--- src/rtl/led_breath_seq_pkg.sv ---
// Shared definitions for the breathing-envelope sequencer: phase encodings and sizing helper.
package led_breath_seq_pkg;

    localparam int unsigned PHASE_W = 3;

    typedef enum logic [PHASE_W-1:0] {
        PH_IDLE      = 3'd0,
        PH_RAMP_UP   = 3'd1,
        PH_HOLD_HI   = 3'd2,
        PH_RAMP_DOWN = 3'd3,
        PH_HOLD_LO   = 3'd4
    } phase_e;

    // Width of a counter that must hold 0..n-1 (at least one bit).
    function automatic int unsigned cnt_width(input int unsigned n);
        return (n > 1) ? $clog2(n) : 1;
    endfunction

endpackage

--- src/rtl/led_tick_div.sv ---
// Divides PWM period ticks down to level-step strobes; clear forces the count back to zero.
module led_tick_div
    import led_breath_seq_pkg::*;
#(
    parameter int unsigned STEP_PERIODS = 4
) (
    input  logic clk,
    input  logic rst_n,
    input  logic clear,
    input  logic tick,
    output logic step_en_c
);

    localparam int unsigned CNT_W = cnt_width(STEP_PERIODS);
    localparam logic [CNT_W-1:0] CNT_LAST = CNT_W'(STEP_PERIODS - 1);

    logic [CNT_W-1:0] cnt_q;
    logic [CNT_W-1:0] cnt_d;

    always_comb begin
        cnt_d     = cnt_q;
        step_en_c = 1'b0;
        if (clear) begin
            cnt_d = '0;
        end else if (tick) begin
            if (cnt_q == CNT_LAST) begin
                cnt_d     = '0;
                step_en_c = 1'b1;
            end else begin
                cnt_d = cnt_q + CNT_W'(1);
            end
        end
    end

    always_ff @(posedge clk) begin
        if (!rst_n) begin
            cnt_q <= '0;
        end else begin
            cnt_q <= cnt_d;
        end
    end

endmodule

--- src/rtl/led_breath_seq.sv ---
// Breathing-envelope sequencer feeding the LED PWM duty input, paced by the PWM period tick.
// Optional LED_BREATH_GAMMA_EN squares the level (duty = level^2 >> DUTY_W); default is linear.
module led_breath_seq
    import led_breath_seq_pkg::*;
#(
    parameter int unsigned DUTY_W       = 8,
    parameter int unsigned STEP_PERIODS = 4,
    parameter int unsigned HOLD_HI_PER  = 64,
    parameter int unsigned HOLD_LO_PER  = 64
) (
    input  logic              clk,
    input  logic              rst_n,
    input  logic              enable,
    input  logic              period_tick,
    output logic [DUTY_W-1:0] duty,
    output logic              duty_upd,
    output logic [PHASE_W-1:0] phase,
    output logic              cycle_done
);

    localparam int unsigned HOLD_MAX = (HOLD_HI_PER > HOLD_LO_PER) ? HOLD_HI_PER : HOLD_LO_PER;
    localparam int unsigned HOLD_W   = cnt_width(HOLD_MAX);
    localparam logic [HOLD_W-1:0] HOLD_HI_LAST = HOLD_W'(HOLD_HI_PER - 1);
    localparam logic [HOLD_W-1:0] HOLD_LO_LAST = HOLD_W'(HOLD_LO_PER - 1);
    localparam logic [DUTY_W-1:0] MAX_LEVEL    = {DUTY_W{1'b1}};
`ifdef LED_BREATH_GAMMA_EN
    localparam int unsigned PROD_W = 2 * DUTY_W;
`endif

    phase_e            state_q, state_d;
    logic [DUTY_W-1:0] level_q, level_d;
    logic [HOLD_W-1:0] hold_q, hold_d;
    logic [DUTY_W-1:0] duty_q, duty_d;
    logic              duty_upd_q, duty_upd_d;
    logic              cycle_done_q, cycle_done_d;
    logic              step_clr_c;
    logic              step_en_c;

    // Divider runs only while ramping; an enable drop in RAMP_UP clears it so no step lands.
    assign step_clr_c = !(((state_q == PH_RAMP_UP) && enable) || (state_q == PH_RAMP_DOWN));

    led_tick_div #(
        .STEP_PERIODS(STEP_PERIODS)
    ) u_tick_div (
        .clk      (clk),
        .rst_n    (rst_n),
        .clear    (step_clr_c),
        .tick     (period_tick),
        .step_en_c(step_en_c)
    );

    always_comb begin
        state_d      = state_q;
        level_d      = level_q;
        hold_d       = hold_q;
        cycle_done_d = 1'b0;
        unique case (state_q)
            PH_IDLE: begin
                if (enable) begin
                    state_d = PH_RAMP_UP;
                end
            end
            PH_RAMP_UP: begin
                if (!enable) begin
                    state_d = PH_RAMP_DOWN;
                end else if (step_en_c) begin
                    if (level_q != MAX_LEVEL) begin
                        level_d = level_q + DUTY_W'(1);
                    end
                    if (level_q >= MAX_LEVEL - DUTY_W'(1)) begin
                        state_d = PH_HOLD_HI;
                        hold_d  = '0;
                    end
                end
            end
            PH_HOLD_HI: begin
                if (!enable) begin
                    state_d = PH_RAMP_DOWN;
                    hold_d  = '0;
                end else if (period_tick) begin
                    if (hold_q == HOLD_HI_LAST) begin
                        state_d = PH_RAMP_DOWN;
                        hold_d  = '0;
                    end else begin
                        hold_d = hold_q + HOLD_W'(1);
                    end
                end
            end
            PH_RAMP_DOWN: begin
                if (step_en_c) begin
                    if (level_q != '0) begin
                        level_d = level_q - DUTY_W'(1);
                    end
                    if (level_q <= DUTY_W'(1)) begin
                        state_d = PH_HOLD_LO;
                        hold_d  = '0;
                    end
                end
            end
            PH_HOLD_LO: begin
                if (period_tick) begin
                    if (hold_q == HOLD_LO_LAST) begin
                        cycle_done_d = 1'b1;
                        hold_d       = '0;
                        state_d      = enable ? PH_RAMP_UP : PH_IDLE;
                    end else begin
                        hold_d = hold_q + HOLD_W'(1);
                    end
                end
            end
            default: begin
                state_d = PH_IDLE;
                level_d = '0;
                hold_d  = '0;
            end
        endcase
    end

    // Duty mapping; the update strobe follows the mapped value, not the raw level.
    always_comb begin
        duty_d = '0;
`ifdef LED_BREATH_GAMMA_EN
        duty_d = DUTY_W'((PROD_W'(level_d) * PROD_W'(level_d)) >> DUTY_W);
`else
        duty_d = level_d;
`endif
        duty_upd_d = (duty_d != duty_q);
    end

    always_ff @(posedge clk) begin
        if (!rst_n) begin
            state_q      <= PH_IDLE;
            level_q      <= '0;
            hold_q       <= '0;
            duty_q       <= '0;
            duty_upd_q   <= 1'b0;
            cycle_done_q <= 1'b0;
        end else begin
            state_q      <= state_d;
            level_q      <= level_d;
            hold_q       <= hold_d;
            duty_q       <= duty_d;
            duty_upd_q   <= duty_upd_d;
            cycle_done_q <= cycle_done_d;
        end
    end

    assign duty       = duty_q;
    assign duty_upd   = duty_upd_q;
    assign phase      = state_q;
    assign cycle_done = cycle_done_q;

endmodule

--- config.mk ---
export PLATFORM = ihp-sg13g2
export DESIGN_NAME = led_breath_seq
export DESIGN_NICKNAME = d
export VERILOG_FILES = /design/src/rtl/led_breath_seq_pkg.sv /design/src/rtl/led_tick_div.sv /design/src/rtl/led_breath_seq.sv
export SDC_FILE = /design/constraint.sdc
export NUM_CORES = 1
export LEC_CHECK = 0
export ABC_AREA = 1
export BUFFER_PORTS_ARGS = -buffer_cell sg13g2_buf_1
export CORE_ASPECT_RATIO = 1.1
export CORE_MARGIN = 18
export CORE_UTILIZATION = 34
export CTS_CLUSTER_SIZE = 6
export DETAILED_ROUTE_END_ITERATION = 7
export PLACE_DENSITY = 0.56
export SLEW_MARGIN = 20
export SYNTH_ARGS = -nofsm -noshare
export SYNTH_HDL_FRONTEND = slang
export SYNTH_HIERARCHICAL = 1
export SYNTH_SLANG_ARGS = --single-unit
--- constraint.sdc ---
create_clock -name clk -period 3.9 [get_ports clk]
set_input_delay 0 -clock clk [delete_from_list [all_inputs] [get_ports clk]]
set_output_delay 0 -clock clk [all_outputs]
set_load 0.02 [all_outputs]
# ---- After elaboration in Yosys (flattened, before gate mapping)
# Index checks and enable logic that the tools add are counted.
dict set report word_totals {
  reg_bits 21
  wordCells 75
}
dict set report op_classes {
  addsub 4
  order_cmp 2
  eq_ne 20
  mux 33
  bitwise_logic 1
  n_reduce_logical 9
}
# op count
set ops {}
lappend ops {{$mux W6} 8}
lappend ops {{$mux W8} 5}
lappend ops {{$mux W3} 11}
lappend ops {{$pmux W6 S5} 1}
lappend ops {{$pmux W8 S3} 1}
lappend ops {{$pmux W3 S5} 1}
lappend ops {{$ne A2 B2 Y1 const B} 6}
lappend ops {{$ne A3 B3 Y1 const B} 3}
lappend ops {{$reduce_and A9 Y1} 1}
lappend ops {{$add A8 B1 Y8 const B} 1}
lappend ops {{$ge A8 B8 Y1 const B} 1}
lappend ops {{$le A8 B1 Y1 const B} 1}
lappend ops {{$ne A8 B8 Y1} 1}
lappend ops {{$ne A8 B8 Y1 const B} 1}
lappend ops {{$reduce_bool A8 Y1} 1}
lappend ops {{$sub A8 B1 Y8 const B} 1}
lappend ops {{$add A6 B1 Y6 const B} 1}
lappend ops {{$eq A3 B2 Y1 const B} 2}
lappend ops {{$eq A6 B6 Y1 const B} 1}
lappend ops {{$reduce_and A6 Y1} 1}
lappend ops {{$mux W1} 5}
lappend ops {{$ne A2 B1 Y1 const B} 2}
lappend ops {{$eq A3 B1 Y1 const B} 1}
lappend ops {{$eq A3 B3 Y1 const B} 1}
lappend ops {{other kinds (11)} 11}

# ---- Longest topological paths before layout
# Gate-level depths: netlist of the first run.
dict set report depth {
  ltp_word 8
  ltp_mapped 17
  ltp_nobuf 17
}

# ---- By module
# Netlist of the first run, hierarchy kept.
# mod instances cells_each area_each_um2 seq_area_each_um2
set modules_own_cells {}
lappend modules_own_cells {led_breath_seq 1 234 2765.1 930.8}
lappend modules_own_cells {led_tick_div 1 13 196.0 98.0}

# ---- Least setup slack after synthesis of the first run
# OpenSTA, ideal clock, no wires.
dict set report synth_timing {
  path_type {register to register}
  startpoint {register state_q[1] (netlist: phase[1])}
  endpoint {register duty_upd_q (netlist: duty_upd)}
  setup_time_ns 0.117
  arrival_ns 1.532
  slack_ns 2.251
  stages_incl_launch_ff 18
  path_buffers 0
  cell_sequence {dfrbpq_1 > inv_1 > a21oi_1 > nand2_1 > nor2_1 > nand2_1 > nor2_2 > nand2_2 > nor2_1 > nor2_1 > nand2b_1 > nand2_1 > nor2_1 > a21oi_1 > nor2_1 > nand2_1 > nor2_1 > nor2b_1}
}
dict set report synth_via {
  elab_chain_len 8
  elab_cells_between_ends 14
}
# element line_no
set synth_rtl {}
lappend synth_rtl {{from (decl)} led_breath_seq.sv:30} ;# phase_e state_q, state_d;
lappend synth_rtl {{from (signal assigned)} led_breath_seq.sv:139} ;# state_q <= state_d;
lappend synth_rtl {{$eq A3 B1 Y1} led_breath_seq.sv:40} ;# assign step_clr_c = !(((state_q == PH_RAMP_UP) && enable) || (state_q == PH_RAMP_DOWN));
lappend synth_rtl {{$logic_and A1 B1 Y1} led_breath_seq.sv:40}
lappend synth_rtl {{$logic_or A1 B1 Y1 (*)} led_breath_seq.sv:40}
lappend synth_rtl {{$mux W1 (*)} led_tick_div.sv:23} ;# if (clear) begin
lappend synth_rtl {{named net step_en_c} led_breath_seq.sv:37} ;# logic step_en_c;
lappend synth_rtl {{$mux W8} led_breath_seq.sv:66} ;# end else if (step_en_c) begin
lappend synth_rtl {{$mux W8} led_breath_seq.sv:64} ;# if (!enable) begin
lappend synth_rtl {{$pmux W8 S3 (*)} led_breath_seq.sv:57} ;# unique case (state_q)
lappend synth_rtl {{$ne A8 B8 Y1 (*)} led_breath_seq.sv:127} ;# duty_upd_d = (duty_d != duty_q);
lappend synth_rtl {{to (signal assigned)} led_breath_seq.sv:143} ;# duty_upd_q <= duty_upd_d;
lappend synth_rtl {{to (decl)} led_breath_seq.sv:34} ;# logic duty_upd_q, duty_upd_d;
# Mark *: on every way through the listed nets, which the timed path passes. The rest lies on a longest branch.
# A chain may end at the register's enable or synchronous reset.

# ---- Final worst setup path of the first run
# Same ends and word-level chain as after synthesis.

==> flow_metrics.tcl, run 1 <==
set metrics [dict create \
    critPathKind "reg2reg" \
    ys_ff_latch 21 \
    setup_violations 0 \
    synthXorXnorAreaFrac_pct 1.96 \
    worstHoldPathType "in2reg" \
    dp.final_hpwl_microns 4560 \
    synth_simple_gate_area_share_pct 45.0 \
    finalInstanceArea_sq_um 3290 \
    crit_family "simple AND/OR/NAND/NOR gates" \
    tritoncts.num_buffers 5 \
    fp.dieH_microns 134 \
    period_minus_slack_ns 1.86 \
    start_kind "register" \
    placed_area_sq_um 3200 \
    die_w_microns 125 \
    drv_fanout 0 \
    track_usage_pct 5.00 \
    grt_pass1_wl_microns 9450 \
    drive_gt1_share_pct 10.6 \
    worst_ep_required_time_ns 3.98 \
    ctsHoldBuffers 0 \
    ir_drop_v 0.00222 \
    clock_latency_ns 0.20 \
    worstPathArrival_ns 1.94 \
    fin_crit_sh_pct 47.7 \
    syn_inst 247 \
    cts_root_buffer "buf_4" \
    fmaxAchievable_mhz 537 \
    gp_congestion 0.448 \
    post-cts-setup-buffers 0 \
    htreeDepth 2 \
    coreArea_sq_um 8350 \
    final_util_pct 39.4 \
    initial_core_util_pct 35.5 \
    drv_slew 0 \
    drtAntennaViolNets 0 \
    row_count 25 \
    clk_pin_slew_ns 0.06 \
    clock-skew-final_ns 0.0119 \
    crit_path_frequent_cell "nor2_1" \
    max-clock-path-buffers 2 \
    worst_pin_slew_ns 0.296 \
    vias 1586 \
    synth_compound_gate_area_share_pct 10.7 \
    drcViolationCount 0 \
    ios 17 \
    clock-sinks 21 \
    powerDensity_nw_per_um2 167 \
    antenna_found_initial 0 \
    hold_viol_final 0 \
    ys_seq_area_share_pct 34.7 \
    nets 295 \
    worstPathMaxFanout 7 \
    grt_max_degree 9 \
    synth_flop_cell "dfrbpq_1" \
    p_leak_nw 316 \
    num_tap_cells 0 \
    fp.dieArea_sq_um 16700 \
    cts_tree "done" \
    status "completed" \
    grt_pass1_vias 1568 \
    drt_iter0_markers 96 \
    rsz0062_at_grt "false" \
    cp-end-kind "register" \
    synth_area_per_cell_sq_um 12.0 \
    crit_path_top_delay_cell "dfrbpq_1" \
    grt-ovfl-total 0 \
    finalSetupTns_ns 0 \
    slew_headroom_pct 88.2 \
    area_growth_pct 11.0 \
    post_drt_wl_per_cell_microns 19.6 \
    drt_first_pass_iters 4 \
    crit_path_cell_trace "inv_1 -> a21oi_1 -> nand2_1 -> nor2_1 -> nand2_1 -> nor2_2 -> nand2_2 -> nor2_1 -> nor2_1 -> nand2b_1 -> nand2_1 -> nor2_1 -> a21oi_1 -> nor2_1 -> nand2_1 -> nor2_1 -> nor2b_1" \
    synth_mux_area_share_pct 0 \
    syn_area_sq_um 2960 \
    crit_buf_inv 1 \
    ys_warn_count 4 \
    postCtsResizedCells 0 \
    numPortBuffers 16 \
    crit_path_max_incr_delay_ns 0.25 \
    vias_per_cell 5.43 \
    drv_cap 0 \
    antenna_cells 0 \
    synth_comb_area_leader "simple AND/OR/NAND/NOR gates" \
    drt_wl_total_microns 5710 \
    yosysUniqueCellTypes 26 \
]
-- layout by cell type (no fill, tap or decap), drive strengths merged --
| cell | netlist | routed |
|---|---|---|
| nor2 | 32 | 32 |
| nor2b | 7 | 7 |
| nand4 | 1 | 1 |
| nand2b | 5 | 5 |
| nand3b | 4 | 4 |
| and3 | 1 | 1 |
| nand3 | 26 | 26 |
| buf | 3 | 26 |
| o21ai | 11 | 11 |
| nand2 | 72 | 72 |
| and2 | 4 | 4 |
| dfrbpq | 21 | 21 |
| inv | 27 | 30 |
| a21oi | 22 | 22 |
| xnor2 | 2 | 2 |
| nor3 | 5 | 5 |
| xor2 | 2 | 2 |
| tiehi | 2 | 21 |
-- flip-flops by register name, summed over array words and instances (netlist names) --
| register | count |
|---|---|
| duty | 8 |
| cycle_done | 1 |
| duty_upd | 1 |
| u_tick_div/cnt_q | 2 |
| phase | 3 |
| hold_q | 6 |
-- cell usage after synthesis (4+ instances only) --
library cell,n,area share (%)
nand2b_1,5,1.5
inv_1,23,4.2
o21ai_1,11,3.4
nand3b_1,4,1.7
nand3_1,26,8.0
dfrbpq_1,21,35
nand2_2,6,2.2
nor2_1,24,5.9
nor2b_1,4,1.2
nand2_1,66,16
nor2_2,8,2.9
and2_1,4,1.2
a21oi_1,19,5.8
-- routing by layer --
| metal | wire length [microns] | share of wire [%] | track usage, % | vias up |
|---|---|---|---|---|
| Metal1 | - | - | - | 875 |
| Metal2 | 3160 | 55 | 12.9 | 672 |
| Metal3 | 2280 | 40 | 7.44 | 37 |
| Metal4 | 262 | 4.6 | 0.485 | 2 |
| Metal5 | 1 | 0.018 | 0 | - |
-- cell type report --
cell class                      instances  area (sq um)
Timing Repair Buffer                   21           152
Multi-Input combinational cell        194          1710
Inverter                               27           158
Tie cell                               21           152
Clock buffer                            5          72.6
Fill cell                             585          5060
Sequential cell                        21          1030
Clock inverter                          3          16.3
-- tightest hold or removal path, cell delays in order --
cell	delay, ns
buf_1	0.12
nand2_1	0.06
nor2_1	0.03
-- worst paths after layout --
path,start,to,slack (ns),cells past startpoint
setup / recovery,phase[1],duty_upd,2.04,17
hold / removal,rst_n,duty[0],0.04,3
setup reg to reg,phase[1],duty_upd,2.04,17
hold reg to reg,hold_q[3],hold_q[3],0.30,2
-- power by group --
group          switching [mW]  internal, mW  total, mW
registers             0.00958         0.306      0.316
logic                  0.0865        0.0385      0.125
clock network          0.0574        0.0497      0.107
total                   0.153         0.394      0.548
-- through the flow --
stage                     hold WS [ns]  setup WS [ns]  std cells  power (mW)
after floorplan                 0.0859           2.25        266       0.410
after global routing            0.0512           1.77        292       0.582
after global placement           0.257           2.10        284       0.449
final                           0.0372           2.04        292       0.548
after detailed placement         0.260           2.07        284       0.445
after CTS                       0.0394           2.05        292       0.554
-- cells by family after synthesis --
group                     after synthesis
xor gates and xnor gates                4
other                                   2
AOI/OAI and AO/OA                      33
buffers and inverters                  30
DFF                                    21
and+or+nand+nor                       157
(Power assumes the default switching activity.)
==> run 2: changes to the inputs <==
--- a/config.mk
+++ b/config.mk
@@ -5,14 +5,14 @@
 export SDC_FILE = /design/constraint.sdc
 export NUM_CORES = 1
 export LEC_CHECK = 0
-export ABC_AREA = 1
+export ABC_AREA = 0
 export BUFFER_PORTS_ARGS = -buffer_cell sg13g2_buf_1
 export CORE_ASPECT_RATIO = 1.1
 export CORE_MARGIN = 18
 export CORE_UTILIZATION = 34
 export CTS_CLUSTER_SIZE = 6
 export DETAILED_ROUTE_END_ITERATION = 7
-export PLACE_DENSITY = 0.56
+export PLACE_DENSITY = 0.57
 export SLEW_MARGIN = 20
 export SYNTH_ARGS = -nofsm -noshare
 export SYNTH_HDL_FRONTEND = slang
==> constraint.sdc (replaced) <==
create_clock -name clk -period 1.7 [get_ports clk]
set_input_delay 0 -clock clk [delete_from_list [all_inputs] [get_ports clk]]
set_output_delay 0 -clock clk [all_outputs]
set_load 0.02 [all_outputs]
==> run 2 against run 1 <==
Against the previous run:
- core utilization shrank 0.082 points
- total power grew 96%
- count of clock-buffer cells in the layout is the same
- area after synthesis grew 6.7%
- critical endpoint is now duty[7]
- sequential cell count is the same
- wire length grew 21%
- cell area grew 7.7%
- final cell count grew 3.1%
- hold slack lost 0.0012 ns
- synthesized cell count shrank 1.2%
- critical path type unchanged
- sequential share of layout area shrank 2.2 points
- sequential power grew 120%
==> flow_metrics.tcl, run 2 <==
set metrics [dict create \
    grt_max_degree 9 \
    drt_wl_total_microns 6900 \
    yosysUniqueCellTypes 35 \
    ys_warn_count 4 \
    worstPathMaxFanout 8 \
    synth_flop_cell "dfrbpq_1" \
    ir_drop_v 0.00257 \
    yosys.area.top_type "dfrbpq_1" \
    ys_seq_area_share_pct 32.6 \
    grt_pass1_vias 1888 \
    period_minus_slack_ns 1.53 \
    worstHoldPathType "in2reg" \
    setup_violations 0 \
    nets 304 \
    critPathKind "reg2reg" \
    antenna_found_initial 0 \
    drv_slew 0 \
    grt_busiest_layer "Metal2" \
    slew_headroom_pct 91.0 \
    area_growth_pct 12.0 \
    cp-end-kind "register" \
    clk_pin_slew_ns 0.05 \
    worstPathArrival_ns 1.60 \
    drtAntennaViolNets 0 \
    finalInstanceArea_sq_um 3540 \
    globalRoutemetal3Util_pct 8.34 \
    row_count 26 \
    hold_viol_final 0 \
    die_w_microns 128 \
    final_cells 301 \
    max-clock-path-buffers 2 \
    gp_congestion 0.489 \
    post_drt_wl_per_cell_microns 22.9 \
    track_usage_pct 5.59 \
    syn_area_sq_um 3160 \
    fmaxAchievable_mhz 652 \
    placed_area_sq_um 3410 \
    dp_worst_setup_slack_ns 0.0809 \
    start_kind "register" \
    drv_fanout 0 \
    vias_per_cell 6.56 \
    status "completed" \
    drt_first_pass_iters 4 \
    n_fill_cell 622 \
    fp.dieArea_sq_um 17500 \
    grt-ovfl-total 0 \
    cts_tree "done" \
    ys_ff_latch 21 \
    tritoncts.num_buffers 5 \
    finalSetupTns_ns 0 \
    use_metal4_pct 0.0519 \
    clock_latency_ns 0.20 \
    grt_pass1_wl_microns 11200 \
    clock-skew-final_ns 0.00782 \
    mostFrequentLayoutCell "buf_1" \
    ios 17 \
    synth_area_leaders "dfrbpq_1 (33%), o21ai_1 (8.0%), nor2_1 (6.2%), a21oi_1 (5.7%), nand2_1 (5.7%)" \
    drive_gt1_share_pct 6.98 \
    dp.final_hpwl_microns 5330 \
    clock-sinks 21 \
    syn_inst 244 \
    ys_top_cells_by_count "o21ai_1 (28), nor2_1 (27), nand2_1 (25)" \
    htreeDepth 2 \
    yosysMostFrequentCell "o21ai_1" \
    synth_area_per_cell_sq_um 13.0 \
    powerDensity_nw_per_um2 304 \
    cts_root_buffer "buf_4" \
    total_power_mw 1.08 \
    grt_use_metal2_pct 14.6 \
    worst_pin_slew_ns 0.226 \
    synth_top_cell_area_share_pct 32.6 \
    drcViolationCount 0 \
    final_cell_mix "buf_1 (43), o21ai_1 (28), nor2_1 (26)" \
    setup_slack_ns 0.167 \
    vias 1975 \
    drt_iter0_markers 145 \
    p_leak_nw 345 \
    num_tap_cells 0 \
    numPortBuffers 16 \
    initial_core_util_pct 35.1 \
    coreArea_sq_um 9010 \
    drv_cap 0 \
    dp.cells 291 \
    ctsHoldBuffers 0 \
    worst_ep_required_time_ns 1.76 \
    rsz0062_at_grt "false" \
    fin_crit_sh_pct 90.2 \
    largest_reg_flops 8 \
    fp.dieH_microns 137 \
    antenna_cells 0 \
]
run 2: changes by cell type in the layout (fill, tap and decap cells not counted), sizes merged, moves of 11 or more:
cell	before	now
nor3	5	16
o21ai	11	28
nand2	72	26
nand3	26	13
inv	30	17
buf	26	50
run 2: cell families (layout without fill, tap and decap cells):
family	after synthesis	count (layout)	synth area share (%)
AOI/OAI and AO/OA	66	66	20.8
DFF	21	21	32.6
and+or+nand+nor	124	124	36.5
other	2	21	0.459
xor gates and xnor gates	2	2	0.919
buffers and inverters	29	67	8.73
run 2: through the flow:
step | hold slack [ns] | utilization (%)
CTS | 0.0339 | 38.9
global route | 0.0391 | 39.3
floorplan | 0.0855 | -
finish | 0.0360 | 39.3
global placement | 0.256 | 37.9
detailed placement | 0.251 | 37.9
run 2: area by class of cell:
cell class | count | area [sq um] | share of cell area [%]
Multi-Input combinational cell | 192 | 1860 | 52.5
Sequential cell | 21 | 1030 | 29.1
Timing Repair Buffer | 45 | 330 | 9.33
Tie cell | 21 | 152 | 4.31
Inverter | 14 | 79.8 | 2.26
Clock buffer | 5 | 72.6 | 2.05
Clock inverter | 3 | 16.3 | 0.461
run 2: per-layer routing:
layer	up-vias	part of all wire [%]	routed length, microns
Metal1	979	-	-
Metal2	895	51	3520
Metal3	99	41	2850
Metal4	2	7.8	538
Metal5	-	0.014	1
run 2: report_power, final:
group	internal (mW)	total, mW	switching [mW]
sequential	0.678	0.681	0.00313
clock	0.114	0.241	0.127
combinational	0.0454	0.155	0.109
total	0.837	1.08	0.239
run 2: path summary, 6_finish.rpt:
| check | start | endpoint | slack (ns) | cells past startpoint |
|---|---|---|---|---|
| setup / recovery | phase[0] | duty[7] | 0.17 | 10 |
| hold / removal | rst_n | duty[7] | 0.04 | 3 |
| setup reg to reg | phase[0] | duty[7] | 0.17 | 10 |
| hold reg to reg | hold_q[4] | hold_q[4] | 0.32 | 2 |
run 2: what timing repair did:
item | in CTS | in global routing
gates resized for setup | 0 | 4
setup buffers | 0 | 2
setup endpoints to repair | 0 | 10
run 2: critical path, cell delays in order (launching register included):
cell and delay (ns):
dfrbpq_1 0.19, inv_1 0.04, nor2_1 0.06, o21ai_1 0.07, nor3_1 0.13, buf_2 0.15, nand4_1 0.15, nor4_2 0.21
nand3_1 0.15, or2_1 0.13, a221oi_1 0.13
